$ cat config.mk
export PLATFORM = asap7
export DESIGN_NAME = laser_uart_link
export DESIGN_NICKNAME = d
export VERILOG_FILES = /design/src/rtl/laser_uart_link.sv
export SDC_FILE = /design/constraint.sdc
export NUM_CORES = 1
export LEC_CHECK = 0
export BUFFER_PORTS_ARGS = -buffer_cell BUFx2_ASAP7_75t_R
export CAP_MARGIN = 5
export CORE_MARGIN = 1
export CORE_UTILIZATION = 25
export CORNER = WC
export CTS_CLUSTER_SIZE = 14
export DETAILED_ROUTE_END_ITERATION = 7
export PLACE_DENSITY_LB_ADDON = 0.08
export SYNTH_ARGS = -nofsm -noshare
export SYNTH_HDL_FRONTEND = slang
export SYNTH_SLANG_ARGS = --single-unit
$ cat constraint.sdc
# times in ps, capacitances in fF
create_clock -name clk_i -period 560 [get_ports clk_i]
set_clock_uncertainty 10 [all_clocks]
set_input_delay 28 -clock clk_i [delete_from_list [all_inputs] [get_ports clk_i]]
set_output_delay 28 -clock clk_i [all_outputs]
set_load 1 [all_outputs]
$ cat src/rtl/laser_uart_link.sv
`default_nettype none
`timescale 1ns / 1ps
// ============================================================================
// Module   : laser_uart_link
// Purpose  : UART 8N1 bridge to the external laser controller. The TX side
//            queues 32-bit command words and sends each as 4 bytes, MSB byte
//            first. The RX side delivers received bytes with a frame-last
//            marker that is raised after an idle gap on the line.
// Revision : 1.0 - initial release
// ============================================================================
module laser_uart_link #(
    parameter int CLK_FREQ      = 100_000_000,
    parameter int BAUD          = 9600,
    parameter int TX_FIFO_DEPTH = 4,
    parameter int RX_IDLE_BITS  = 20
) (
    input  logic        clk_i,
    input  logic        rst_n,
    input  logic [31:0] laser_tx_data_i,
    input  logic        laser_tx_vld_i,
    output logic [7:0]  laser_rx_data_o,
    output logic        laser_rx_vld_o,
    output logic        laser_rx_last_o,
    input  logic        LASER_UART_RXD,
    output logic        LASER_UART_TXD
);

    // ------------------------------------------------------------------
    // Derived constants
    // ------------------------------------------------------------------
    localparam int c_BIT_CNT  = CLK_FREQ / BAUD;
    localparam int c_CNT_W    = $clog2(c_BIT_CNT + 1);
    localparam int c_IDLE_CNT = RX_IDLE_BITS * c_BIT_CNT;
    localparam int c_IDLE_W   = $clog2(c_IDLE_CNT + 1);
    localparam int c_PTR_W    = (TX_FIFO_DEPTH > 1) ? $clog2(TX_FIFO_DEPTH) : 1;
    localparam int c_FCNT_W   = $clog2(TX_FIFO_DEPTH + 1);

    localparam logic [c_CNT_W-1:0]  c_BIT_LAST  = c_CNT_W'(c_BIT_CNT - 1);
    localparam logic [c_CNT_W-1:0]  c_HALF_LAST = c_CNT_W'(c_BIT_CNT / 2 - 1);
    localparam logic [c_CNT_W-1:0]  c_CNT_ONE   = c_CNT_W'(1);
    localparam logic [c_IDLE_W-1:0] c_IDLE_LAST = c_IDLE_W'(c_IDLE_CNT - 1);
    localparam logic [c_IDLE_W-1:0] c_IDLE_ONE  = c_IDLE_W'(1);
    localparam logic [c_PTR_W-1:0]  c_PTR_LAST  = c_PTR_W'(TX_FIFO_DEPTH - 1);
    localparam logic [c_PTR_W-1:0]  c_PTR_ONE   = c_PTR_W'(1);
    localparam logic [c_FCNT_W-1:0] c_FIFO_FULL = c_FCNT_W'(TX_FIFO_DEPTH);
    localparam logic [c_FCNT_W-1:0] c_FCNT_ONE  = c_FCNT_W'(1);

    typedef enum logic [2:0] {
        TX_IDLE  = 3'd0,
        TX_START = 3'd1,
        TX_DATA  = 3'd2,
        TX_STOP  = 3'd3,
        TX_NEXT  = 3'd4
    } tx_state_t;

    typedef enum logic [1:0] {
        RX_IDLE  = 2'd0,
        RX_START = 2'd1,
        RX_DATA  = 2'd2,
        RX_STOP  = 2'd3
    } rx_state_t;

    // ------------------------------------------------------------------
    // TX command FIFO
    // ------------------------------------------------------------------
    logic [31:0]         r_fifo_mem [TX_FIFO_DEPTH];
    logic [c_PTR_W-1:0]  r_wr_ptr;
    logic [c_PTR_W-1:0]  r_rd_ptr;
    logic [c_FCNT_W-1:0] r_fifo_cnt;
    tx_state_t           r_tx_state;

    logic w_fifo_full;
    logic w_fifo_empty;
    logic w_fifo_wr;
    logic w_fifo_rd;

    assign w_fifo_full  = (r_fifo_cnt == c_FIFO_FULL);
    assign w_fifo_empty = (r_fifo_cnt == '0);
    // Writes into a full FIFO are silently dropped.
    assign w_fifo_wr    = laser_tx_vld_i && !w_fifo_full;
    // The TX FSM pops exactly when it leaves IDLE.
    assign w_fifo_rd    = (r_tx_state == TX_IDLE) && !w_fifo_empty;

    // Storage array; no reset needed since occupancy is tracked separately.
    always_ff @(posedge clk_i) begin
        if (w_fifo_wr) begin
            r_fifo_mem[r_wr_ptr] <= laser_tx_data_i;
        end
    end

    // Pointer and occupancy bookkeeping; push and pop may coincide.
    always_ff @(posedge clk_i or negedge rst_n) begin
        if (!rst_n) begin
            r_wr_ptr   <= '0;
            r_rd_ptr   <= '0;
            r_fifo_cnt <= '0;
        end else begin
            if (w_fifo_wr) begin
                r_wr_ptr <= (r_wr_ptr == c_PTR_LAST) ? '0 : r_wr_ptr + c_PTR_ONE;
            end
            if (w_fifo_rd) begin
                r_rd_ptr <= (r_rd_ptr == c_PTR_LAST) ? '0 : r_rd_ptr + c_PTR_ONE;
            end
            case ({w_fifo_wr, w_fifo_rd})
                2'b10:   r_fifo_cnt <= r_fifo_cnt + c_FCNT_ONE;
                2'b01:   r_fifo_cnt <= r_fifo_cnt - c_FCNT_ONE;
                default: r_fifo_cnt <= r_fifo_cnt;
            endcase
        end
    end

    // ------------------------------------------------------------------
    // TX serialiser
    // ------------------------------------------------------------------
    logic [31:0]        r_tx_word;
    logic [6:0]         r_tx_sh;
    logic [2:0]         r_tx_bit;
    logic [1:0]         r_tx_idx;
    logic [c_CNT_W-1:0] r_tx_cnt;
    logic               r_txd;

    // TX FSM with registered line output. The start bit of a following byte
    // is driven from the last stop-bit clock so NEXT costs no line time.
    always_ff @(posedge clk_i or negedge rst_n) begin
        if (!rst_n) begin
            r_tx_state <= TX_IDLE;
            r_tx_word  <= '0;
            r_tx_sh    <= '0;
            r_tx_bit   <= '0;
            r_tx_idx   <= '0;
            r_tx_cnt   <= '0;
            r_txd      <= 1'b1;
        end else begin
            case (r_tx_state)
                TX_IDLE: begin
                    r_txd <= 1'b1;
                    if (!w_fifo_empty) begin
                        r_tx_word  <= r_fifo_mem[r_rd_ptr];
                        r_tx_idx   <= 2'd3;
                        r_tx_cnt   <= '0;
                        r_txd      <= 1'b0;
                        r_tx_state <= TX_START;
                    end
                end
                TX_START: begin
                    if (r_tx_cnt == c_BIT_LAST) begin
                        r_tx_cnt   <= '0;
                        r_tx_bit   <= '0;
                        r_txd      <= r_tx_word[24];
                        r_tx_sh    <= r_tx_word[31:25];
                        r_tx_state <= TX_DATA;
                    end else begin
                        r_tx_cnt <= r_tx_cnt + c_CNT_ONE;
                    end
                end
                TX_DATA: begin
                    if (r_tx_cnt == c_BIT_LAST) begin
                        r_tx_cnt <= '0;
                        if (r_tx_bit == 3'd7) begin
                            r_txd      <= 1'b1;
                            r_tx_state <= TX_STOP;
                        end else begin
                            r_tx_bit <= r_tx_bit + 3'd1;
                            r_txd    <= r_tx_sh[0];
                            r_tx_sh  <= {1'b0, r_tx_sh[6:1]};
                        end
                    end else begin
                        r_tx_cnt <= r_tx_cnt + c_CNT_ONE;
                    end
                end
                TX_STOP: begin
                    if (r_tx_cnt == c_BIT_LAST) begin
                        r_tx_cnt   <= '0;
                        r_txd      <= (r_tx_idx == 2'd0);
                        r_tx_state <= TX_NEXT;
                    end else begin
                        r_tx_cnt <= r_tx_cnt + c_CNT_ONE;
                    end
                end
                TX_NEXT: begin
                    if (r_tx_idx != 2'd0) begin
                        r_tx_idx   <= r_tx_idx - 2'd1;
                        r_tx_word  <= {r_tx_word[23:0], 8'h00};
                        r_tx_cnt   <= c_CNT_ONE;
                        r_tx_state <= TX_START;
                    end else begin
                        r_tx_state <= TX_IDLE;
                    end
                end
                default: begin
                    r_txd      <= 1'b1;
                    r_tx_state <= TX_IDLE;
                end
            endcase
        end
    end

    assign LASER_UART_TXD = r_txd;

    // ------------------------------------------------------------------
    // RX deserialiser
    // ------------------------------------------------------------------
    logic               r_rxd_meta;
    logic               r_rxd_sync;
    logic               r_rxd_prev;
    rx_state_t          r_rx_state;
    logic [c_CNT_W-1:0] r_rx_cnt;
    logic [2:0]         r_rx_bit;
    logic [7:0]         r_rx_sh;
    logic               r_rx_ferr;
    logic               r_rx_good;
    logic               w_rx_fall;

    // Two-flop synchroniser plus one delay stage for edge detection.
    always_ff @(posedge clk_i or negedge rst_n) begin
        if (!rst_n) begin
            r_rxd_meta <= 1'b1;
            r_rxd_sync <= 1'b1;
            r_rxd_prev <= 1'b1;
        end else begin
            r_rxd_meta <= LASER_UART_RXD;
            r_rxd_sync <= r_rxd_meta;
            r_rxd_prev <= r_rxd_sync;
        end
    end

    assign w_rx_fall = r_rxd_prev && !r_rxd_sync;

    // RX FSM: mid-bit sampling; r_rx_good pulses once per byte with a valid
    // stop bit. After a framing error it parks in STOP until the line is high.
    always_ff @(posedge clk_i or negedge rst_n) begin
        if (!rst_n) begin
            r_rx_state <= RX_IDLE;
            r_rx_cnt   <= '0;
            r_rx_bit   <= '0;
            r_rx_sh    <= '0;
            r_rx_ferr  <= 1'b0;
            r_rx_good  <= 1'b0;
        end else begin
            r_rx_good <= 1'b0;
            case (r_rx_state)
                RX_IDLE: begin
                    r_rx_ferr <= 1'b0;
                    if (w_rx_fall) begin
                        r_rx_cnt   <= '0;
                        r_rx_state <= RX_START;
                    end
                end
                RX_START: begin
                    if (r_rx_cnt == c_HALF_LAST) begin
                        r_rx_cnt <= '0;
                        r_rx_bit <= '0;
                        r_rx_state <= r_rxd_sync ? RX_IDLE : RX_DATA;
                    end else begin
                        r_rx_cnt <= r_rx_cnt + c_CNT_ONE;
                    end
                end
                RX_DATA: begin
                    if (r_rx_cnt == c_BIT_LAST) begin
                        r_rx_cnt <= '0;
                        r_rx_sh  <= {r_rxd_sync, r_rx_sh[7:1]};
                        if (r_rx_bit == 3'd7) begin
                            r_rx_state <= RX_STOP;
                        end else begin
                            r_rx_bit <= r_rx_bit + 3'd1;
                        end
                    end else begin
                        r_rx_cnt <= r_rx_cnt + c_CNT_ONE;
                    end
                end
                RX_STOP: begin
                    if (r_rx_ferr) begin
                        if (r_rxd_sync) begin
                            r_rx_state <= RX_IDLE;
                        end
                    end else if (r_rx_cnt == c_BIT_LAST) begin
                        r_rx_cnt <= '0;
                        if (r_rxd_sync) begin
                            r_rx_good  <= 1'b1;
                            r_rx_state <= RX_IDLE;
                        end else begin
                            r_rx_ferr <= 1'b1;
                        end
                    end else begin
                        r_rx_cnt <= r_rx_cnt + c_CNT_ONE;
                    end
                end
                default: r_rx_state <= RX_IDLE;
            endcase
        end
    end

    // ------------------------------------------------------------------
    // RX framing: one byte is held back so the last byte of a frame can be
    // tagged once the line has been idle long enough.
    // ------------------------------------------------------------------
    logic [7:0]          r_pend_byte;
    logic                r_pend;
    logic [c_IDLE_W-1:0] r_idle_cnt;
    logic [7:0]          r_rx_data;
    logic                r_rx_vld;
    logic                r_rx_last;

    // Holding register, idle timer and output strobes.
    always_ff @(posedge clk_i or negedge rst_n) begin
        if (!rst_n) begin
            r_pend_byte <= '0;
            r_pend      <= 1'b0;
            r_idle_cnt  <= '0;
            r_rx_data   <= '0;
            r_rx_vld    <= 1'b0;
            r_rx_last   <= 1'b0;
        end else begin
            r_rx_vld  <= 1'b0;
            r_rx_last <= 1'b0;
            if (r_rx_good) begin
                if (r_pend) begin
                    r_rx_data <= r_pend_byte;
                    r_rx_vld  <= 1'b1;
                end
                r_pend_byte <= r_rx_sh;
                r_pend      <= 1'b1;
                r_idle_cnt  <= '0;
            end else if ((r_rx_state == RX_IDLE) && w_rx_fall) begin
                r_idle_cnt <= '0;
            end else if (r_pend && (r_rx_state == RX_IDLE)) begin
                if (r_idle_cnt == c_IDLE_LAST) begin
                    r_rx_data  <= r_pend_byte;
                    r_rx_vld   <= 1'b1;
                    r_rx_last  <= 1'b1;
                    r_pend     <= 1'b0;
                    r_idle_cnt <= '0;
                end else begin
                    r_idle_cnt <= r_idle_cnt + c_IDLE_ONE;
                end
            end
        end
    end

    assign laser_rx_data_o = r_rx_data;
    assign laser_rx_vld_o  = r_rx_vld;
    assign laser_rx_last_o = r_rx_last;

endmodule
`default_nettype wire

==> summary.md, run 1 <==
| Metric | Value |
|---|---|
| Status | `finished, final reports clean` |
| Hold Path Depth | `5` |
| Starting Density | `0.252` |
| Switch Pwr | `approximately 0.48 mW` |
| DRC viols | `0` |
| RSZ-0062 raised after global routing | `false` |
| Final-report setup violation count | `0` |
| Hold/Removal Path Class | `primary input to register` |
| Filler cells | `3,414` |
| Fin Setup TNS | `0 ps` |
| Critical path launch point type | `register` |
| ANT nets after route | `0` |
| Synthesized instance count | `1,310` |
| GP Congestion | `0.534` |
| Pre-antenna DRT Iters | `4` |
| Switch share | `0.300` |
| PnR worst setup slack | `24.0 ps` |
| DP Worst Slack | `around 20 ps` |
| Worst slew pin tran | `between 150 and 200 ps` |
| Top cells by area, synth | `DFFASRHQNx1 28%, DFFHQNx1 20%, AO21x1 8.8%, NOR2x1 7.1%, OA211x2 4.0%` |
| Share of layout cells above drive strength 1 | `0.295` |
| DIE AREA | `850 sq um` |
| Final min period | `about 540 ps` |
| CORE AREA | `roughly 730 sq um` |
| Pwr dens | `about 7300 nW/um^2` |
| Syn-to-layout area delta | `18.4%` |
| Port bufs | `46` |
| Worst reg2reg path depth | `7` |
| Chip height | `slightly below 30 um` |
| Top cells by count, synth | `186 x AO21x1, 150 x NOR2x1, 138 x DFFASRHQNx1` |
| Synth cell types | `35` |
| Count leader, synth | `AO21x1` |
| Cell taking the most area after synthesis | `DFFASRHQNx1` |
| Max-slew violations | `0` |
| Fin Hold WS | `6.98 ps` |
| Largest net degree at the start of global routing | `a little under 70` |
| CP Class | `register to register` |
| Critical Path AT | `645 ps` |
| Worst-Skew Late Latency | `between 100 and 150 ps` |
| Vias in the first global route | `11,400` |
| Clock buffer depth | `3` |
| CP Capture Type | `register` |
| IO Pins | `47` |
| WL/cell | `2.10 um` |
| Fmax | `1870 MHz` |
| Clock share of power | `0.246` |
| CTS tree | `done` |
| RR Endpoint | `laser_rx_data_o[5]$_DFFE_PN0P_` |
| Sequential share of the synthesized area | `0.486` |
| Clock slew at reported path FFs | `20 ps` |
| Syn_area_per_cell | `0.141 sq um` |
| Synth Cell Area | `about 180 sq um` |
| Area share of the largest cell type after synthesis | `0.284` |
| FF-to-FF Start | `r_idle_cnt[3]$_DFFE_PN0P_` |
| Asr flop ratio synth | `0.519` |
| Static leakage | `between 2000 and 2500 nW` |
| Clock root cell | `BUFx8` |
| Crit Path Max Fanout | `10` |
| H-tree levels | `1` |
| Final Hold Fails | `0` |
| Yosys reg bits | `266` |
| Total track usage | `0.0558` |
| Combinational power share | `0.326` |
| CP Data Required Time | `669 ps` |
| Int Power | `1.11 mW` |
| Power, Total | `1.60 mW` |
| Top_reg_cell synth | `DFFASRHQNx1` |
| Critical hold path startpoint | `laser_tx_data_i[25]` |
| DR vias | `12,200` |
| Nets | `1,668` |
| First-pass GRT wire length | `6.23 mm` |
| Share of power burned in registers | `0.429` |
| Peak supply drop | `2.80 mV` |
| Setup slack on the worst flop-to-flop path | `about 24 ps` |
| Antenna cells | `0` |
| Max-cap violations | `0` |
| Slew headroom | `0.390` |
| DPL Wire Length | `2.49 mm` |
| Wirelength, routed | `3.99 mm` |
| Iteration-0 DRC Markers | `254` |
| Chip Width | `29.2 um` |
| Clk sink count | `around 270` |
| Row count | `100` |
| Hold EP | `r_fifo_mem[1][25]$_DFFE_PP_` |
| Warnings, synthesis | `1` |
| CTS buffer count | `22` |
| Global route overflow | `0` |
| Via density | `6.45` |
| Final period utilization | `0.957` |
-- area by class of cell --
| cell class | count | area, sq um | share of cell area |
|---|---|---|---|
| clock buffer | 38 | 8.03 | 0.0368 |
| inverter | 113 | 4.97 | 0.0228 |
| multi-input combinational | 835 | 82.6 | 0.378 |
| sequential | 266 | 89.6 | 0.411 |
| tap | 251 | 7.32 | 0.0335 |
| tie | 138 | 6.04 | 0.0277 |
| timing repair buffer | 256 | 19.7 | 0.0901 |
-- how the worst max path moves through the flow --
stage                              start                              to  slack, ps  cells past startpoint
2_1_floorplan       r_rxd_sync$_DFF_PN1_      r_idle_cnt[14]$_DFFE_PN0P_         58                      9
3_3_place_gp   r_idle_cnt[3]$_DFFE_PN0P_        laser_rx_vld_o$_DFF_PN0_         19                      5
3_5_place_dp   r_idle_cnt[3]$_DFFE_PN0P_        laser_rx_vld_o$_DFF_PN0_         20                      5
4_1_cts        r_idle_cnt[3]$_DFFE_PN0P_        laser_rx_vld_o$_DFF_PN0_         14                      5
5_1_grt        r_idle_cnt[3]$_DFFE_PN0P_  laser_rx_data_o[5]$_DFFE_PN0P_          5                      7
6_report       r_idle_cnt[3]$_DFFE_PN0P_  laser_rx_data_o[5]$_DFFE_PN0P_         24                      7
-- registers in the layout, summed over array words and instances (netlist names), 2 cells and up --
register,count
r_tx_bit,3
r_fifo_mem,128
r_rx_bit,3
r_tx_sh,7
r_tx_cnt,14
r_rd_ptr,2
r_idle_cnt,18
r_rx_state,2
r_pend_byte,8
r_fifo_cnt,3
r_rx_cnt,14
r_tx_idx,2
r_rx_sh,8
r_wr_ptr,2
r_tx_word,32
laser_rx_data_o,8
r_tx_state,3
-- worst max-delay path, stage by stage, from the launching register on --
cell         delay (ps)
DFFASRHQNx1         105
OR5x2                99
OR2x2                51
OR5x1                71
OR3x1                86
NAND2x2              40
BUFx3                43
AOI21x1              16
-- per-layer routing --
metal | global-route usage | vias up | routed length [um]
M2 | 0.139 | 6955 | 1830
M7 | 0 | - | 0
M3 | 0.113 | 282 | 1920
M4 | 0.00903 | 58 | 153
M1 | - | 4942 | -
M5 | 0.0104 | 0 | 80
M6 | 0 | 0 | 0
-- kinds of logic (layout without fill, tap and decap cells) --
logic type | count (synthesis) | after routing | synth area share
xor+xnor | 18 | 18 | 0.0157
other cells | 1 | 138 | 0.000237
flops | 266 | 266 | 0.486
compound gates | 405 | 405 | 0.232
buf+inv | 208 | 407 | 0.0656
simple gates | 412 | 412 | 0.200
-- placed cells by master, fill, tap and decap left out, types with 4 or more instances in the layout --
cell,Yosys,layout
XOR2x2,11,11
BUFx16f,0,20
AOI21x1,38,38
OR5x1,14,14
OR4x1,12,12
BUFx8,0,4
AND3x1,55,55
AO21x1,186,186
OR3x1,33,33
DFFASRHQNx1,138,138
OAI21x1,55,55
INVx1,112,111
BUFx6f,2,8
OR2x2,13,13
OA211x2,64,64
DFFHQNx1,128,128
AND2x2,67,67
BUFx3,4,7
TIEHIx1,1,138
NAND2x1,60,60
BUFx2,89,250
AO221x1,26,26
OAI22x1,9,9
XNOR2x2,7,7
NOR2x1,150,150
OA21x2,21,21
BUFx5,0,5
-- stage by stage --
| step | util | area [sq um] | cells |
|---|---|---|---|
| global route | 0.298 | 218 | 1897 |
| detailed placement | 0.271 | 198 | 1695 |
| CTS | 0.298 | 218 | 1895 |
| floorplan | - | 190 | 1447 |
| finish | 0.298 | 218 | 1897 |
| global placement | 0.271 | 198 | 1695 |
-- power by group through the flow --
stage / Combinational, mW / Sequential [mW] / Clock, mW
after floorplan: 0.427 / 0.687 / 0
after global placement: 0.477 / 0.694 / 0
after detailed placement: 0.477 / 0.694 / 0
after CTS: 0.525 / 0.685 / 0.404
after global routing: 0.554 / 0.692 / 0.420
final: 0.520 / 0.684 / 0.392
-- timing repair --
item	in CTS	in global routing
hold buffers	162	0
endpoints found under the setup margin	0	1
endpoints found under the hold margin	202	0
setup buffers	0	2
No activity file was read; power rests on OpenSTA's default activity.
==> inputs of run 2 (changes only) <==
--- a/config.mk
+++ b/config.mk
@@ -5,7 +5,7 @@
 export SDC_FILE = /design/constraint.sdc
 export NUM_CORES = 1
 export LEC_CHECK = 0
-export BUFFER_PORTS_ARGS = -buffer_cell BUFx2_ASAP7_75t_R
+export BUFFER_PORTS_ARGS = -buffer_cell BUFx4_ASAP7_75t_R
 export CAP_MARGIN = 5
 export CORE_MARGIN = 1
 export CORE_UTILIZATION = 25
==> run 2 against run 1 <==
  * Sequential share of layout area hardly changed
  * Global-route usage hardly changed
  * Flip-flop and latch count stayed put
  * Via count is 0.64% higher
  * Final area hardly changed
  * Routed wire length hardly changed
  * Largest cell class unchanged
  * Critical path type unchanged
  * Highest routed layer unchanged
  * Die area stayed put
  * Clock power hardly changed
==> summary.md, run 2 (synthesized netlist as in run 1, its figures left out) <==
| Metric | Value |
|---|---|
| DRC viols | `0` |
| Core Util, Final | `0.298` |
| Hold/Removal Path Class | `primary input to register` |
| Switch share | `0.300` |
| First-pass GRT wire length | `just over 6 mm` |
| Final period utilization | `0.943` |
| Top reg by flops | `r_fifo_mem` |
| Share of layout cells above drive strength 1 | `0.287` |
| Iteration-0 DRC Markers | `~330` |
| Max-cap violations | `0` |
| Port bufs | `46` |
| Syn-to-layout area delta | `18.4%` |
| Critical-path top delay cell | `DFFASRHQNx1` |
| GP Congestion | `0.531` |
| Nets | `1,650` |
| Row count | `100` |
| DPL Wire Length | `2.55 mm` |
| Via density | `6.56` |
| CP Capture Type | `register` |
| Crit path buffers/inverters | `1` |
| RSZ-0062 raised after global routing | `false` |
| Switch Pwr | `0.480 mW` |
| H-tree levels | `1` |
| Clock root cell | `BUFx8` |
| DIE AREA | `850 sq um` |
| CP top delay family | `simple AND/OR/NAND/NOR gates` |
| Crit Path Max Fanout | `10` |
| CORE AREA | `732 sq um` |
| Pre-antenna DRT Iters | `4` |
| CP peak stage delay | `between 100 and 150 ps` |
| Total track usage | `0.0553` |
| Clock slew at reported path FFs | `20 ps` |
| Chip height | `slightly below 30 um` |
| Clock share of power | `0.244` |
| CP Class | `register to register` |
| Chip Width | `29.2 um` |
| DR vias | `12,300` |
| Combinational power share | `0.330` |
| Vias in the first global route | `11,500` |
| CP Data Required Time | `668 ps` |
| Pwr dens | `around 7300 nW/um^2` |
| Worst slew pin tran | `188 ps` |
| IO Pins | `47` |
| Clock buffer depth | `3` |
| Largest net degree at the start of global routing | `between 50 and 60` |
| Starting Density | `0.252` |
| Crit path cell chain | `OR5x2 -> OR2x2 -> OR5x1 -> OR3x2 -> NAND2x2 -> BUFx3 -> AOI21x1` |
| Filler cells | `3,445` |
| Worst-Skew Late Latency | `132 ps` |
| Fmax | `1890 MHz` |
| CTS buffer count | `22` |
| Int Power | `1.12 mW` |
| Dpl cell area | `200 sq um` |
| Wirelength, routed | `3.99 mm` |
| Status | `finished, final reports clean` |
| Global route overflow | `0` |
| Final min period | `528 ps` |
| Max reg flops | `128` |
| Fin Setup TNS | `0 ps` |
| Final Hold Fails | `0` |
| Critical path launch point type | `register` |
| Power, Total | `approximately 1.6 mW` |
| Max-slew violations | `0` |
| WL/cell | `2.12 um` |
| Peak supply drop | `~2.4 mV` |
| Static leakage | `2460 nW` |
| Commonest non-fill, non-tap cell in the layout | `AO21x1` |
| Share of power burned in registers | `0.427` |
| Post-route design area | `218 sq um` |
| Commonest cells after routing, fill and taps aside | `186 x AO21x1, 178 x BUFx2, 150 x NOR2x1, 138 x DFFASRHQNx1, 138 x TIEHIx1` |
| CTS tree | `done` |
| Biggest regs | `r_fifo_mem x128, r_tx_word x32, r_idle_cnt x18` |
| PnR worst setup slack | `32.0 ps` |
| Clk sink count | `266` |
| Critical Path AT | `636 ps` |
| DP Worst Slack | `15.4 ps` |
| ANT nets after route | `0` |
| Final-report setup violation count | `0` |
| Antenna cells | `0` |
| Slew headroom | `0.414` |
==> run 2: changes by cell type in the layout (fill, tap and decap cells not counted), sizes merged <==
cell / change
BUF: -20
==> run 2: final timing paths <==
kind                                            from  slack (ps)  depth (start not counted)                              to
max reg2reg                r_idle_cnt[3]$_DFFE_PN0P_          32                          7  laser_rx_data_o[5]$_DFFE_PN0P_
min                                   laser_tx_vld_i          13                          6       r_fifo_cnt[2]$_DFFE_PN0P_
min reg2reg                     r_rxd_meta$_DFF_PN1_          64                          1            r_rxd_sync$_DFF_PN1_
max in group asynchronous                      rst_n         384                          6      LASER_UART_TXD$_DFFE_PN1P_
max                        r_idle_cnt[3]$_DFFE_PN0P_          32                          7  laser_rx_data_o[5]$_DFFE_PN0P_
min in group asynchronous                      rst_n          30                          6       r_idle_cnt[8]$_DFFE_PN0P_
==> run 2: per-layer routing <==
layer  vias up  routed length [um]  global-route usage
M7           -                   0                   0
M6           0                   0                   0
M5           0                 106              0.0111
M4          60                 143             0.00903
M3         327                1930               0.112
M2        7024                1800               0.137
M1        4904                   -                   -
==> run 2: repair_timing <==
action                                  4_1_cts  5_1_grt
hold buffers                                140        0
endpoints found under the hold margin       220        0
setup buffers                                 0        2
endpoints found under the setup margin        0        1
==> run 2: layout make-up <==
| cell class | count | area (sq um) | area share |
|---|---|---|---|
| clock buffers | 36 | 7.89 | 0.0361 |
| inverters | 113 | 4.97 | 0.0228 |
| multi-input cells | 835 | 82.6 | 0.378 |
| flip-flops and latches | 266 | 89.6 | 0.411 |
| well taps | 251 | 7.32 | 0.0335 |
| tie cells | 138 | 6.04 | 0.0276 |
| repair buffers | 238 | 19.9 | 0.0911 |
==> run 2: power by group through the flow <==
stage / sequential (mW) / clock, mW / combinational [mW]
2_1_floorplan: 0.687 / 0 / 0.427
3_3_place_gp: 0.694 / 0 / 0.486
3_5_place_dp: 0.693 / 0 / 0.488
4_1_cts: 0.684 / 0.403 / 0.534
5_1_grt: 0.691 / 0.417 / 0.561
6_report: 0.683 / 0.390 / 0.528
==> run 2: per-stage QoR <==
step / hold slack, ps / instances
floorplan: -24.8 / 1447
global placement: 36.9 / 1699
detailed placement: 36.9 / 1699
CTS: 4.40 / 1875
global route: 7.70 / 1877
finish: 12.8 / 1877
==> run 2: worst register-to-register path: cells and delay by family, from the launching register on <==
kind,cells,stage delay (ps)
and+or+nand+nor,5,342
DFF,1,106
AOI/OAI and AO/OA,1,18
buffers and inverters,1,41
==> inputs of run 3 (changes only) <==
--- a/config.mk
+++ b/config.mk
@@ -13,6 +13,7 @@
 export CTS_CLUSTER_SIZE = 14
 export DETAILED_ROUTE_END_ITERATION = 7
 export PLACE_DENSITY_LB_ADDON = 0.08
+export REMOVE_ABC_BUFFERS = 1
 export SYNTH_ARGS = -nofsm -noshare
 export SYNTH_HDL_FRONTEND = slang
 export SYNTH_SLANG_ARGS = --single-unit
==> run 3 against run 2 <==
  * Flip-flop and latch count unchanged
  * Register-to-register slack got worse by 14 ps
  * Core utilization fell by 0.13 points
  * Critical path type unchanged
  * Highest routed layer unchanged
==> summary.md, run 3 (synthesized netlist as in run 1, its figures left out) <==
| Metric | Value |
|---|---|
| Worst slew pin tran | `187 ps` |
| Power, Total | `1.58 mW` |
| Grt M3 use | `0.115` |
| Clock buffer depth | `3` |
| RR Endpoint | `laser_rx_vld_o$_DFF_PN0_` |
| Iteration-0 DRC Markers | `238` |
| Peak supply drop | `2.43 mV` |
| CTS tree | `done` |
| DPL Wire Length | `~2.4 mm` |
| Setup slack on the worst flop-to-flop path | `around 18 ps` |
| Worst reg2reg path depth | `5` |
| Worst setup path end | `laser_rx_vld_o$_DFF_PN0_` |
| CP Class | `register to register` |
| M4 GRT Util | `0.00943` |
| Top reg by flops | `r_fifo_mem` |
| Max-slew violations | `0` |
| Clock root cell | `BUFx8` |
| Clock slew at reported path FFs | `20 ps` |
| Nets | `1,640` |
| Final-report setup violation count | `0` |
| GP Congestion | `0.519` |
| Fmax | `between 1500 and 2000 MHz` |
| WL/cell | `roughly 2.1 um` |
| Pre-antenna DRT Iters | `4` |
| Routing usage on M2 | `0.132` |
| RSZ-0062 raised after global routing | `false` |
| Post-CTS Hold Buffers | `around 140` |
| Final min period | `542 ps` |
| Busiest layer in global routing | `M2` |
| Final period utilization | `0.968` |
| DR WL M3 | `1.93 mm` |
| Max-cap violations | `0` |
| FF-to-FF Start | `r_idle_cnt[4]$_DFFE_PN0P_` |
| Pwr dens | `7290 nW/um^2` |
| Via density | `6.56` |
| Commonest cells after routing, fill and taps aside | `186 x AO21x1, 177 x BUFx2, 150 x NOR2x1, 138 x DFFASRHQNx1, 138 x TIEHIx1` |
| Placed instance count | `roughly 1,700` |
| Critical Path AT | `616 ps` |
| First-pass GRT wire length | `6.16 mm` |
| Chip Width | `around 29 um` |
| Syn-to-layout area delta | `17.9%` |
| CP peak stage delay | `100 ps` |
| ANT nets after route | `0` |
| Antenna cells | `0` |
| Row count | `100` |
| IO Pins | `47` |
| Crit. Startpoint | `r_idle_cnt[4]$_DFFE_PN0P_` |
| Biggest regs | `r_fifo_mem x128, r_tx_word x32, r_idle_cnt x18` |
| Post-CTS setup buffers | `0` |
| Starting Density | `0.252` |
| CP Data Required Time | `634 ps` |
| Clk sink count | `266` |
| H-tree levels | `1` |
| Non-filler cells, final | `1,866` |
| Wl on M2 | `between 1.5 and 2 mm` |
| Chip height | `29.2 um` |
| DIE AREA | `850 sq um` |
| Static leakage | `2420 nW` |
| Share of layout cells above drive strength 1 | `0.281` |
| CORE AREA | `732 sq um` |
| Worst-Skew Late Latency | `between 100 and 150 ps` |
| Commonest non-fill, non-tap cell in the layout | `AO21x1` |
| DR vias | `12,200` |
| Port bufs | `46` |
| Critical path launch point type | `register` |
| Crit path cell chain | `OR5x2 -> OR2x2 -> OR5x1 -> OR3x1 -> NAND2x2` |
| CP Capture Type | `register` |
| CTS buffer count | `22` |
| Vias in the first global route | `11,600` |
| Crit Path Max Fanout | `10` |
| Max reg flops | `128` |
| Total track usage | `0.0550` |
| Final Hold Fails | `0` |
| Hold/Removal Path Class | `primary input to register` |
| DRC viols | `0` |
| Status | `finished, final reports clean` |
| Largest net degree at the start of global routing | `66` |
| M4 wire length | `141 um` |
| Wirelength, routed | `3.92 mm` |
| Global route overflow | `0` |
| Slew headroom | `0.416` |
| Critical-path top delay cell | `OR5x2` |
| Filler cells | `between 3,000 and 4,000` |
-- run 3: critical path, delay by kind of cell, from the launching register on --
kind / cells / cell delay [ps]
and+or+nand+nor: 5 / 381
DFF: 1 / 99
-- run 3: how the worst min path moves through the flow --
stage | from | endpoint | slack, ps | cells past startpoint
after floorplan | rst_n | LASER_UART_TXD$_DFFE_PN1P_ | -25 | 0
after global placement | LASER_UART_RXD | r_rxd_meta$_DFF_PN1_ | 37 | 1
after detailed placement | LASER_UART_RXD | r_rxd_meta$_DFF_PN1_ | 37 | 1
after CTS | laser_tx_vld_i | r_wr_ptr[1]$_DFFE_PN0P_ | 0.2 | 5
after global routing | laser_tx_vld_i | r_wr_ptr[1]$_DFFE_PN0P_ | 4 | 5
final | laser_tx_vld_i | r_wr_ptr[1]$_DFFE_PN0P_ | 4 | 5
-- run 3: report_power, final --
part	switching (mW)	internal, mW
registers	0.0859	0.597
clock network	0.168	0.215
logic	0.224	0.293
-- run 3: cell type report --
cell class / instances / area [sq um] / area share
inverters: 113 / 4.97 / 0.0229
repair buffers: 228 / 19.0 / 0.0872
clock buffers: 34 / 7.49 / 0.0345
well taps: 251 / 7.32 / 0.0337
tie cells: 138 / 6.04 / 0.0278
multi-input cells: 835 / 82.6 / 0.380
flip-flops and latches: 266 / 89.6 / 0.412
clock inverters: 1 / 0.379 / 0.00174
-- run 3: metrics by stage --
step / util / instance area, sq um / TNS (ps) / setup slack [ps] / hold slack [ps]
5_1_grt: 0.297 / 217 / 0 / 1.14 / 3.86
6_report: 0.297 / 217 / 0 / 17.7 / 4.23
3_3_place_gp: 0.272 / 199 / 0 / 26.0 / 36.7
2_1_floorplan: - / 183 / -33619 / -537 / -24.8
4_1_cts: 0.297 / 217 / 0 / 15.7 / 0.250
3_5_place_dp: 0.272 / 199 / 0 / 24.4 / 36.6
-- run 3: per-layer routing --
metal	up-vias	share of wire
M1	4883	-
M2	7025	0.44
M3	270	0.49
M4	60	0.036
M5	0	0.025
M6	0	0
M7	-	0
